--- src/rtl/mux_nx1_stream.sv ---
// mux_nx1_stream: N-channel registered stream mux with static-select or round-robin
// arbitration, valid/ready on every port, one output register, full throughput.
module mux_nx1_stream #(
    parameter int WIDTH = 8,
    parameter int N     = 4,
    parameter int SELW  = 2
) (
    input  logic               clk,
    input  logic               rst,
    input  logic               mode,
    input  logic [SELW-1:0]    s,
    input  logic [N-1:0]       in_valid,
    input  logic [N*WIDTH-1:0] in_data,
    output logic [N-1:0]       in_ready,
    output logic [WIDTH-1:0]   y,
    output logic               y_valid,
    input  logic               y_ready,
    output logic [SELW-1:0]    y_ch
);
    logic [WIDTH-1:0] y_q, y_d, sel_data;
    logic [SELW-1:0]  y_ch_q, y_ch_d, ptr_q, ptr_d, gnt, hi_gnt, lo_gnt;
    logic             y_valid_q, y_valid_d, gnt_ok, hi_ok, lo_ok, load_en, xfer;

    assign load_en = !y_valid_q || y_ready;

    // Round-robin: lowest valid channel at or above ptr, else lowest valid overall.
    always_comb begin
        hi_gnt = '0;
        hi_ok  = 1'b0;
        lo_gnt = '0;
        lo_ok  = 1'b0;
        for (int k = N - 1; k >= 0; k--) begin
            if (in_valid[k]) begin
                lo_gnt = SELW'(k);
                lo_ok  = 1'b1;
                if (SELW'(k) >= ptr_q) begin
                    hi_gnt = SELW'(k);
                    hi_ok  = 1'b1;
                end
            end
        end
    end

    always_comb begin
        gnt    = mode ? (hi_ok ? hi_gnt : lo_gnt) : s;
        gnt_ok = mode ? (hi_ok || lo_ok) : 1'b0;
        for (int k = 0; k < N; k++)
            if (!mode && s == SELW'(k)) gnt_ok = in_valid[k];
    end

    always_comb begin
        sel_data = '0;
        in_ready = '0;
        for (int k = 0; k < N; k++) begin
            if (gnt == SELW'(k)) sel_data = in_data[k*WIDTH +: WIDTH];
            in_ready[k] = !rst && gnt_ok && load_en && gnt == SELW'(k);
        end
    end

    assign xfer = gnt_ok && load_en;

    always_comb begin
        y_d       = xfer ? sel_data : y_q;
        y_ch_d    = xfer ? gnt : y_ch_q;
        y_valid_d = xfer ? 1'b1 : (y_ready ? 1'b0 : y_valid_q);
        ptr_d     = (xfer && mode) ? ((int'(gnt) == N - 1) ? '0 : gnt + SELW'(1)) : ptr_q;
    end

    always_ff @(posedge clk or posedge rst) begin
        if (rst) begin
            y_q       <= '0;
            y_ch_q    <= '0;
            y_valid_q <= 1'b0;
            ptr_q     <= '0;
        end else begin
            y_q       <= y_d;
            y_ch_q    <= y_ch_d;
            y_valid_q <= y_valid_d;
            ptr_q     <= ptr_d;
        end
    end

    assign y       = y_q;
    assign y_ch    = y_ch_q;
    assign y_valid = y_valid_q;
endmodule

--- config.mk ---
export PLATFORM = asap7
export DESIGN_NAME = mux_nx1_stream
export DESIGN_NICKNAME = d
export VERILOG_FILES = /design/src/rtl/mux_nx1_stream.sv
export SDC_FILE = /design/constraint.sdc
export NUM_CORES = 1
export LEC_CHECK = 0
export ABC_AREA = 1
export BUFFER_PORTS_ARGS = -buffer_cell BUFx2_ASAP7_75t_R
export CAP_MARGIN = 40
export CORE_MARGIN = 1.2
export CORE_UTILIZATION = 51
export CORNER = WC
export DETAILED_ROUTE_END_ITERATION = 8
export PLACE_DENSITY_LB_ADDON = 0.08
export SLEW_MARGIN = 20
export SYNTH_ARGS = -nofsm -noshare
export SYNTH_HDL_FRONTEND = slang
export SYNTH_SLANG_ARGS = --single-unit
export TNS_END_PERCENT = 100
--- constraint.sdc ---
# times in ps, capacitances in fF
create_clock -name clk -period 550 [get_ports clk]
set_input_delay 0 -clock clk [delete_from_list [all_inputs] [get_ports clk]]
set_output_delay 0 -clock clk [all_outputs]
set_load 0.5 [all_outputs]
* After elaboration in Yosys (flattened, before gate mapping)
Index checks and enable logic that the tools add are counted.
Word-level totals: register bits 13, output and inout bits 15
Cells by class: $add $sub $neg 1, order comparisons 3, eq/ne operators 7, mux-type cells 34, reductions and logical operators 20
Operator list (number):
- 8-bit two-way mux | 4
- 2-bit two-way mux | 13
- 1-bit two-way mux | 17
- 1-bit logical AND | 12
- 2-bit == test (second input constant) | 4
- 2-bit by 1-bit == test with 1-bit output (second input constant) | 3
- 1-bit by 2-bit >= comparator with 1-bit output (first input constant) | 2
- 2-bit logical NOT | 2
- 1-bit logical NOT | 3
- 2-bit by 1-bit adder with 2-bit output (second input constant) | 1
- 2-bit >= comparator (first input constant) | 1
- 1-bit logical OR | 2
- 2-bit nonzero test | 1

* Depth between registers and ports, before layout
Gate-level depths: netlist of the first run.
word-level depth 16, depth in mapped cells 10

* Worst setup path after synthesis of the first run
No wires, ideal clock.
path type flip-flop to flip-flop, start register ptr_q[1], end register y_q[1] (netlist: y[1]), setup time 36.6 ps, data arrival time 411.3 ps, required time 513.4 ps, setup slack 102.0 ps, stages on the path, launching flop included 9, buffers on the path 0, period minus slack after synthesis 448.0 ps, path through DFFASRHQNx1 > AND2x2 > NOR2x1 > NAND2x1 > OAI21x1 > OAI21x1 > NOR2x1 > NOR3x1 > AOI21x1
On the way: word-level cells in the longest chain between the ends 14, elaborated cells between the ends (all ways) 32, those cells by class 3 x order compare; 3 x eq/ne; 23 x mux; 3 x reduce/logical
RTL lines:
- start, declared | line 21 | logic [SELW-1:0] y_ch_q, y_ch_d, ptr_q, ptr_d, gnt, hi_gnt, lo_gnt;
- start signal, assigned | line 79 | ptr_q <= ptr_d;
- 2-bit >= comparator | line 36 | if (SELW'(k) >= ptr_q) begin
- 2-bit two-way mux / 1-bit two-way mux (equally long branches) | line 36
- 2-bit two-way mux / 1-bit two-way mux (equally long branches) | line 33 | if (in_valid[k]) begin
- 2-bit two-way mux / 1-bit two-way mux (equally long branches) | line 36
- 2-bit two-way mux / 1-bit two-way mux (equally long branches) | line 33
- 2-bit two-way mux / 1-bit two-way mux (equally long branches) | line 36
- 2-bit two-way mux / 1-bit two-way mux (equally long branches) | line 33
- 2-bit two-way mux / 1-bit logical OR (equally long branches) | line 45, 46
- 2-bit two-way mux / 1-bit two-way mux (equally long branches) | line 45, 46
- 2-bit logical NOT / 1-bit two-way mux (equally long branches) | line 55, 48
- 8-bit two-way mux / 1-bit two-way mux (equally long branches) (3 in a row) | line 55, 48
- 8-bit two-way mux / 1-bit logical AND (equally long branches) | line 55, 60
- end signal, assigned | line 76 | y_q <= y_d;
- end, declared | line 20 | logic [WIDTH-1:0] y_q, y_d, sel_data;
Parallel ways exist; a longest one is shown, timed or not. A chain may end at the register's enable or synchronous reset.

* Worst setup path in the final report of the first run
start register ptr_q[1], end output in_ready[0]
On the way: word-level cells in the longest chain between the ends 16, elaborated cells between the ends (all ways) 27, those cells by class 3 x order compare; 19 x mux; 5 x reduce/logical
RTL lines:
- 2-bit >= comparator | line 36
- 1-bit two-way mux | line 36
- 1-bit two-way mux | line 33
- 1-bit two-way mux | line 36
- 1-bit two-way mux | line 33
- 1-bit two-way mux | line 36
- 1-bit two-way mux | line 33
- 1-bit logical OR | line 46 | gnt_ok = mode ? (hi_ok || lo_ok) : 1'b0;
- 1-bit two-way mux | line 46
- 1-bit two-way mux (4 in a row) | line 48 | if (!mode && s == SELW'(k)) gnt_ok = in_valid[k];
- 1-bit logical AND (2 in a row) | line 56 | in_ready[k] = !rst && gnt_ok && load_en && gnt == SELW'(k);
- 1-bit logical AND (*) | line 56
- end, declared | line 14 | output logic [N-1:0] in_ready,
Mark *: on every way between the ends. The rest lies on a longest branch, timed or not.

==> reports/qor.csv, run 1 <==
stage;metric;value;unit
sta;holdWs;-2.04;ps
drt;routed-via-count;1642;
floorplan;die_h;8.72;µm
sta;setup_viol;0;
floorplan;rows;22;
finish;area.growth.synth_to_final;36.9;%
sta;worst_slack;32.3;ps
power;leakage;254;nW
yosys;synthTopCellsByArea;DFFASRHQNx1, NOR3x1, AOI21x1;
floorplan;start_util;54.7;%
yosys;syn_inst;180;
run_status;status;complete, but fails checks;
setup_path;rr_worst_depth;9;
clock_tree;htreeDepth;1;
sta;finalCriticalPeriod;518;ps
finish;fin_nets;314;
clock_tree;postCtsSetupBuffers;0;
drt;wire_per_inst;1.29;µm
global_routing;grt_pass1_vias;1637;
drt;drc;0;
sta;slew-limit-headroom;36.7;%
drt;drtPass1Iterations;3;
yosys;syn_avg_cell_area;0.113;µm²
sta;tns;0;ps
drt;ant_nets;0;
global_routing;grt_pass1_wl;675;µm
clock_tree;numCtsBuffers;3;
place;hpwlAfterDp;336;µm
global_routing;grt.total_usage;6.71;%
floorplan;core;37.2;µm²
sta;rsz0062_at_grt;no;
global_routing;grt_max_degree;24;
yosys;ys_warn_count;1;
setup_path;setup.worst_path.end_class;output pin;
min_path;holdPathStages;5;
yosys;seq_area_frac_synth;24.2;%
finish;drive_above_1_share;37.3;%
setup_path;crit_start;ptr_q[1];
place;gp_congestion;0.490;
yosys;synthDistinctLibCells;20;
yosys;synth_area;20.4;µm²
floorplan;ios;57;
run_status;violations;hold timing;
sta;worstMarginPinSlew;203;ps
power;p_per_area;3730;mW/mm²
floorplan;die_area;76.0;µm²
setup_path;r2r_start;ptr_q[1];
place;io_buffers;56;
floorplan;die_x;8.72;µm
finish;num_antenna_cells;0;
power;vdd_drop_max;1200;µV
yosys;synth_top_area_share;24.2;%
yosys;yosysTopAreaCell;DFFASRHQNx1;
min_path;whs_endpoint;y[2];
drt;wl;405;µm
sta;skew;3.28;ps
clock_tree;ctsLongestPathBuffers;2;
drt;drt-initial-drc-count;14;
place;place_area;26.0;µm²
global_routing;globalRouteOverflowTotal;0;
place;dp_slack;92.8;ps
setup_path;setup.worst_path.start_class;flip-flop;
setup_path;crit_fanout;18;
min_path;min_from;in_data[2];
clock_tree;insertion_delay;60;ps
sta;fmax;1.93;GHz
setup_path;rrSetupSlack;67;ps
min_path;hold_class;primary input to flip-flop;
setup_path;reg2reg_to;y[0];
drt;vias_per_cell;5.21;
sta;fin_crit_sh;94.1;%
power;total_power;0.104;mW
yosys;ys_ff_latch;13;
sta;slew_viol_final;0;
setup_path;required;550;ps
setup_path;criticalPathCategory;flip-flop to output pin;
clock_tree;post_cts_resized;0;
setup_path;crit_arrival;518;ps
sta;hold_viol;2;
clock_tree;cts_sinks;13;
clock_tree;cts_tree;done;
finish;finalInstanceArea;27.9;µm²
flow_run;drv_cap;0;
clock_tree;cts_root_buf;BUFx2;
clock_tree;clkSlewWorstSetupHoldPaths;36;ps
-- critical path: stages (launching register included) --
cell         delay, ps
DFFASRHQNx1        126
AND2x2              59
INVx1               27
AOI21x1             22
AOI21x1             19
BUFx3               72
AND2x2              59
AND3x1              40
BUFx2               29
-- registers in the layout, indices dropped and copies added (netlist names) --
register and cells:
y_valid 1, ptr_q 2, y_ch 2, y 8
-- area by class of cell --
class                      instances  area (µm²)
clock buffer                       4       0.292
fill                             210        9.33
inverter                          53        2.38
multi-input combinational        107        12.5
sequential                        13        4.93
tap                               44        1.28
tie                               13       0.569
timing repair buffer              81        5.93
-- worst max path at each step --
stage                  endpoint  cells past startpoint
floorplan                  y[1]                      8
global placement           y[7]                      8
detailed placement         y[7]                      8
CTS                 in_ready[0]                      8
global route        in_ready[0]                      8
finish              in_ready[0]                      8
-- synthesized netlist by cell type (all sizes together) --
master,instances
AND3,5
AOI21,21
AND2,11
AO21,6
TIEHI,1
NAND2,5
OA21,2
BUF,6
AOI211,7
OAI21,12
NOR3,20
INV,53
OR3,1
DFFASRHQN,13
NOR2,16
NAND3,1
-- cell families (layout without fill, tap and decap cells) --
| family | Yosys count | count (layout) | share of synthesized area, % |
|---|---|---|---|
| flops | 13 | 13 | 24.2 |
| compound gates | 48 | 48 | 28.5 |
| simple gates | 59 | 59 | 32.9 |
| other cells | 1 | 13 | 0.215 |
| buf+inv | 59 | 138 | 14.2 |
-- where the power goes --
| group | switching [mW] | leakage (nW) | internal (mW) |
|---|---|---|---|
| clock network | 0.00671 | 3.77 | 0.00573 |
| logic | 0.0312 | 218 | 0.0265 |
| registers | 0.00461 | 32.4 | 0.0291 |
| total | 0.0425 | 254 | 0.0613 |
-- cells in the final DEF, fill, tap and decap left out, drive strengths merged --
cell type  count
AND2          11
AND3           5
AO21           6
AOI21         21
AOI211         7
BUF           85
DFFASRHQN     13
INV           53
NAND2          5
NAND3          1
NOR2          16
NOR3          20
OA21           2
OAI21         12
OR3            1
TIEHI         13
-- per-layer routing --
metal  global-route usage [%]  share of wire, %  up-vias  wire length [µm]
M1                          -                 -      730                 -
M2                       15.3                40      796               163
M3                       12.1                43       85               173
M4                       1.92               9.6       29                39
M5                       3.71               7.2        2                29
M6                          0                 0        0                 0
M7                          0                 0        -                 0
-- per-stage QoR --
stage               hold slack (ps)  instances  util, %
floorplan                     -7.48        192        -
finish                        -2.04        315     74.9
global placement               18.9        289     69.8
detailed placement             19.3        289     69.8
global route                   1.75        315     74.9
CTS                           0.583        315     74.9
-- repair_timing --
action                                  CTS  global route
hold endpoints to repair                 23             0
hold buffers                             22             0
endpoints found under the setup margin    0             0
(Power assumes the default switching activity.)
==> inputs of run 2 (changes only) <==
Settings changed: CELL_PAD_IN_SITES_DETAIL_PLACEMENT set to 0, CELL_PAD_IN_SITES_GLOBAL_PLACEMENT set to 1, CORE_UTILIZATION 51 to 38.
==> reports/qor.csv, run 2 (synthesis gave the netlist of run 1 again) <==
stage;metric;value;unit;change
run_status;status;complete, but fails checks;;
run_status;violations;hold timing;;
drt;drc;0;;unchanged
setup_path;criticalPathCategory;flip-flop to output pin;;
floorplan;die_h;9.72;µm;+11%
setup_path;cpMostUsedCell;OAI21x1;;
sta;fin_crit_sh;93.1;%;-1.0 points
drt;dr_wl_m3;177;µm;+2.3%
drt;routed-via-count;1701;;+3.6%
clock_tree;numCtsBuffers;3;;unchanged
global_routing;grt.total_usage;5.81;%;-0.90 points
drt;wire_per_inst;1.32;µm;+3.0%
finish;fin_util;57.0;%;-18 points
sta;fmax;1.95;GHz;+1.1%
setup_path;setup.worst_path.end_class;output pin;;
finish;final_cell_mix;BUFx2, INVx1, AOI21x1;;
power;total_power;0.109;mW;+5.1%
setup_path;setup.worst_path.start_class;flip-flop;;
floorplan;die_x;9.72;µm;+11%
min_path;whs_endpoint;y[7];;
min_path;holdPathStages;5;;unchanged
place;dp.cells;297;;+2.8%
finish;final_common_cell;BUFx2;;
place;hpwlAfterDp;362;µm;+7.7%
finish;num_antenna_cells;0;;unchanged
setup_path;cp_slowest_cell;DFFASRHQNx1;;
sta;holdWs;-0.141;ps;+1.90 ps
setup_path;slowest_delay;125;ps;about the same
clock_tree;clkSlewWorstSetupHoldPaths;36;ps;about the same
flow_run;drv_cap;0;;unchanged
finish;fin_nets;324;;+3.2%
sta;tns;0;ps;unchanged
place;gp_congestion;0.523;;+6.7%
sta;rsz0062_at_grt;no;;
sta;hold_viol;1;;-1
setup_path;crit_fanout;6;;-12
clock_tree;ctsLongestPathBuffers;2;;unchanged
min_path;hold_class;primary input to flip-flop;;
finish;drive_above_1_share;39.5;%;+2.2 points
floorplan;ios;57;;unchanged
power;comb_power_share;57.6;%;+1.9 points
power;p_per_area;3780;mW/mm²;+1.2%
global_routing;grt_pass1_wl;742;µm;+9.9%
power;p_sw_share;40.5;%;-0.37 points
finish;area.growth.synth_to_final;42.2;%;
floorplan;die_area;94.5;µm²;+24%
sta;setup_viol;0;;unchanged
sta;slew-limit-headroom;33.8;%;-2.9 points
finish;finalInstanceArea;29.0;µm²;+3.9%
place;place_area;26.3;µm²;+1.3%
finish;instances_no_fill;333;;+5.7%
place;dp_slack;90.3;ps;-2.53 ps
sta;finalCriticalPeriod;512;ps;-5.56 ps
global_routing;grt_pass1_vias;1660;;+1.4%
power;power.share.sequential;30.7;%;-1.7 points
power;vdd_drop_max;1020;µV;-15%
floorplan;start_util;40.1;%;-15 points
clock_tree;cts_tree;done;;
floorplan;rows;26;;+18%
global_routing;globalRouteOverflowTotal;0;;unchanged
clock_tree;htreeDepth;1;;unchanged
drt;route.m4.wl;33;µm;-15%
sta;skew;3.45;ps;+0.168 ps
drt;drt-initial-drc-count;17;;+3
setup_path;required;550;ps;about the same
sta;slew_viol_final;0;;unchanged
floorplan;core;50.8;µm²;+37%
sta;worst_slack;37.9;ps;+5.56 ps
power;p_int;0.0649;mW;+5.8%
setup_path;path_cells;AND2x2 > NOR2x1 > NAND2x1 > OAI21x1 > OAI21x1 > INVx2 > AND3x1 > BUFx2;;
drt;m2_length;198;µm;+21%
drt;ant_nets;0;;unchanged
setup_path;crit_arrival;512;ps;-6 ps
power;leakage;266;nW;+4.7%
setup_path;rr_worst_depth;9;;unchanged
drt;vias_per_cell;5.11;;-2.0%
clock_tree;cts_root_buf;BUFx2;;
drt;drtPass1Iterations;4;;+1
setup_path;r2r_start;ptr_q[1];;
setup_path;rrSetupSlack;63;ps;-4 ps
global_routing;grt_max_degree;21;;-13%
drt;wl;441;µm;+8.9%
finish;largest_reg_flops;8;;unchanged
clock_tree;cts_sinks;13;;unchanged
min_path;min_from;in_data[7];;
power;netSwitchingPower;0.0442;mW;+4.1%
power;pwr-share-clk;11.7;%;-0.3 points
clock_tree;insertion_delay;60;ps;about the same
sta;worstMarginPinSlew;212;ps;+9.25 ps
place;io_buffers;56;;unchanged
setup_path;reg2reg_to;y[6];;
[run 2: timing repair]
| item | in CTS | in global routing |
|---|---|---|
| resized for setup | 0 | 0 |
| hold buffers | 27 | 0 |
| setup buffers | 0 | 5 |
| hold endpoints to repair | 23 | 0 |
| endpoints found under the setup margin | 0 | 1 |
[run 2: worst max path at each step]
| stage | slack [ps] | to | cells after the start | from |
|---|---|---|---|---|
| finish | 38 | in_ready[2] | 8 | ptr_q[1] |
| global route | 10 | in_ready[2] | 8 | ptr_q[1] |
| CTS | 22 | in_ready[3] | 8 | ptr_q[1] |
| detailed placement | 90 | y[5] | 8 | ptr_q[0] |
| global placement | 87 | y[5] | 8 | ptr_q[0] |
| floorplan | 102 | y[1] | 8 | ptr_q[1] |
[run 2: power by group through the flow]
stage / sequential [mW] / clock [mW] / combinational, mW
floorplan: 0.0336 / 0 / 0.0421
global placement: 0.0342 / 0 / 0.0569
detailed placement: 0.0342 / 0 / 0.0568
CTS: 0.0337 / 0.0131 / 0.0621
global route: 0.0341 / 0.0137 / 0.0674
finish: 0.0336 / 0.0128 / 0.0630
[run 2: routing by layer]
metal | track usage, % | part of all wire (%) | vias up
M7 | 0 | 0 | -
M6 | 0 | 0 | 0
M5 | 3.18 | 7.0 | 2
M4 | 1.76 | 7.5 | 30
M3 | 9.57 | 40 | 83
M2 | 14.1 | 45 | 836
M1 | - | - | 750
[run 2: final cells by class]
cell class | instances | area (µm²)
tie cells | 13 | 0.569
flip-flops and latches | 13 | 4.93
well taps | 52 | 1.52
clock buffers | 4 | 0.292
inverters | 53 | 2.38
multi-input cells | 107 | 12.5
repair buffers | 91 | 6.78
fillers | 322 | 21.8
[run 2: critical path: cells and delay by family, from the launching register on]
kind / cells / cell delay [ps]
AO/OA/AOI/OAI: 2 / 117
buffers and inverters: 2 / 69
flip-flops: 1 / 125
AND/OR/NAND/NOR: 4 / 137
==> inputs of run 3 (changes only) <==
Settings changed: MAX_ROUTING_LAYER set to M5.
==> reports/qor.csv, run 3 (synthesis gave the netlist of run 1 again) <==
stage;metric;value;unit;change
setup_path;cpMostUsedCell;AOI21x1;;
power;comb_power_share;58.6;%;+1.0 points
setup_path;criticalPathCategory;flip-flop to output pin;;
floorplan;die_h;9.72;µm;unchanged
drt;ant_nets;0;;unchanged
min_path;hold_class;primary input to flip-flop;;
clock_tree;cts_root_buf;BUFx2;;
place;hpwlAfterDp;369;µm;+1.8%
finish;final_cell_mix;BUFx2, INVx1, AOI21x1;;
sta;fin_crit_sh;95.2;%;+2.0 points
sta;tns;0;ps;unchanged
place;io_buffers;56;;unchanged
flow_run;drv_cap;0;;unchanged
finish;fin_nets;324;;unchanged
clock_tree;ctsLongestPathBuffers;2;;unchanged
floorplan;die_x;9.72;µm;unchanged
power;pwr-share-clk;11.4;%;-0.3 points
clock_tree;clkSlewWorstSetupHoldPaths;37;ps;about the same
sta;skew;4.97;ps;+1.52 ps
power;p_sw_share;40.3;%;-0.13 points
global_routing;grt_pass1_wl;750;µm;+1.1%
setup_path;critPathBufInv;3;;+1
clock_tree;numCtsBuffers;3;;unchanged
setup_path;path_cells;NAND3x1 > INVx1 > AOI21x1 > AOI21x1 > BUFx6f > NOR2x1 > AND3x1 > BUFx2;;
floorplan;die_area;94.5;µm²;unchanged
floorplan;core;50.8;µm²;unchanged
setup_path;r2r_start;ptr_q[0];;
setup_path;required;550;ps;about the same
drt;vias_per_cell;5.28;;+3.4%
clock_tree;post_cts_resized;0;;unchanged
power;vdd_drop_max;1010;µV;-1.3%
sta;slew-limit-headroom;34.2;%;+0.38 points
setup_path;cp_slowest_cell;DFFASRHQNx1;;
clock_tree;cts_tree;done;;
sta;worstMarginPinSlew;211;ps;-1.21 ps
drt;drt-initial-drc-count;34;;+17
sta;hold_viol;0;;-1
power;leakage;267;nW;+0.17%
floorplan;rows;26;;unchanged
setup_path;setup.worst_path.start_class;flip-flop;;
power;netSwitchingPower;0.0448;mW;+1.2%
sta;finalCriticalPeriod;523;ps;+11.2 ps
finish;area.growth.synth_to_final;42.2;%;about the same
power;power.share.sequential;30.1;%;-0.6 points
finish;num_antenna_cells;0;;unchanged
floorplan;start_util;40.1;%;unchanged
clock_tree;htreeDepth;1;;unchanged
drt;wire_per_inst;1.35;µm;+2.3%
setup_path;setup.worst_path.end_class;output pin;;
setup_path;rrSetupSlack;47;ps;-16 ps
clock_tree;insertion_delay;61;ps;about the same
min_path;min_from;in_data[17];;
global_routing;grt.total_usage;7.67;%;+1.9 points
power;p_per_area;3830;mW/mm²;+1.5%
global_routing;grt_max_degree;21;;unchanged
power;p_int;0.0660;mW;+1.7%
drt;drtPass1Iterations;2;;-2
setup_path;crit_fanout;12;;+6
run_status;status;finished clean;;
finish;drive_above_1_share;39.5;%;unchanged
sta;setup_viol;0;;unchanged
clock_tree;cts_sinks;13;;unchanged
drt;wl;451;µm;+2.3%
global_routing;globalRouteOverflowTotal;0;;unchanged
setup_path;crit_arrival;523;ps;+11 ps
place;gp_congestion;0.573;;+9.7%
sta;fmax;1.91;GHz;-2.1%
drt;drc;0;;unchanged
sta;slew_viol_final;0;;unchanged
drt;routed-via-count;1758;;+3.4%
setup_path;crit_start;ptr_q[0];;
floorplan;ios;57;;unchanged
setup_path;slowest_delay;124;ps;about the same
global_routing;grt_pass1_vias;1655;;-0.30%
sta;worst_slack;26.6;ps;-11.2 ps
finish;final_common_cell;BUFx2;;
setup_path;crit_family;simple AND/OR/NAND/NOR gates;;
place;dp_slack;88.1;ps;-2.23 ps
finish;largest_reg_flops;8;;unchanged
[run 3: worst register-to-register path: stages (launching register included)]
cell         delay, ps
DFFASRHQNx1        124
BUFx2               49
NOR2x1              16
AND3x1              40
OAI21x1             39
BUFx2               77
AOI211x1            44
NOR3x1              36
AOI21x1             20
BUFx2               28
[run 3: metrics by stage]
step                power, mW  cells  cell area, µm²  hold WS (ps)  util [%]
floorplan              0.0757    192            20.9         -7.48         -
global placement       0.0910    297            26.3          19.3      51.8
detailed placement     0.0911    297            26.3          19.4      51.8
CTS                     0.110    329            28.7          1.07      56.4
global route            0.117    333            29.0          3.30      57.0
finish                  0.111    333            29.0          2.32      57.0
[run 3: timing repair]
item	in CTS	in global routing
endpoints found under the setup margin	0	1
hold endpoints to repair	23	0
hold buffers	28	0
setup buffers	0	4
[run 3: power groups by stage]
stage | combinational (mW) | clock (mW) | sequential [mW]
final | 0.0650 | 0.0126 | 0.0334
after global routing | 0.0693 | 0.0137 | 0.0339
after CTS | 0.0627 | 0.0131 | 0.0337
after detailed placement | 0.0568 | 0 | 0.0343
after global placement | 0.0569 | 0 | 0.0342
after floorplan | 0.0421 | 0 | 0.0336
[run 3: area by class of cell]
type                       count  area (µm²)
sequential                    13        4.93
tie                           13       0.569
inverter                      53        2.38
multi-input combinational    107        12.5
clock buffer                   4       0.292
timing repair buffer          91        6.79
fill                         310        21.8
tap                           52        1.52
[run 3: final timing paths]
| kind | endpoint | cells after the start |
|---|---|---|
| worst min register to register | y_ch[1] | 2 |
| worst min-delay path | y[1] | 5 |
| worst max-delay path | in_ready[3] | 8 |
| min in group asynchronous | y_valid | 3 |
| max in group asynchronous | y[4] | 3 |
| worst max register to register | y[2] | 9 |
[run 3: layer usage]
layer / routed length, µm / up-vias / global-route usage, % / share of wire (%)
M1: - / 750 / - / -
M2: 207 / 886 / 14.5 / 46
M3: 191 / 91 / 10.1 / 42
M4: 29 / 31 / 1.59 / 6.4
M5: 23 / 0 / 2.70 / 5.1
M6: 0 / 0 / - / 0
M7: 0 / - / - / 0
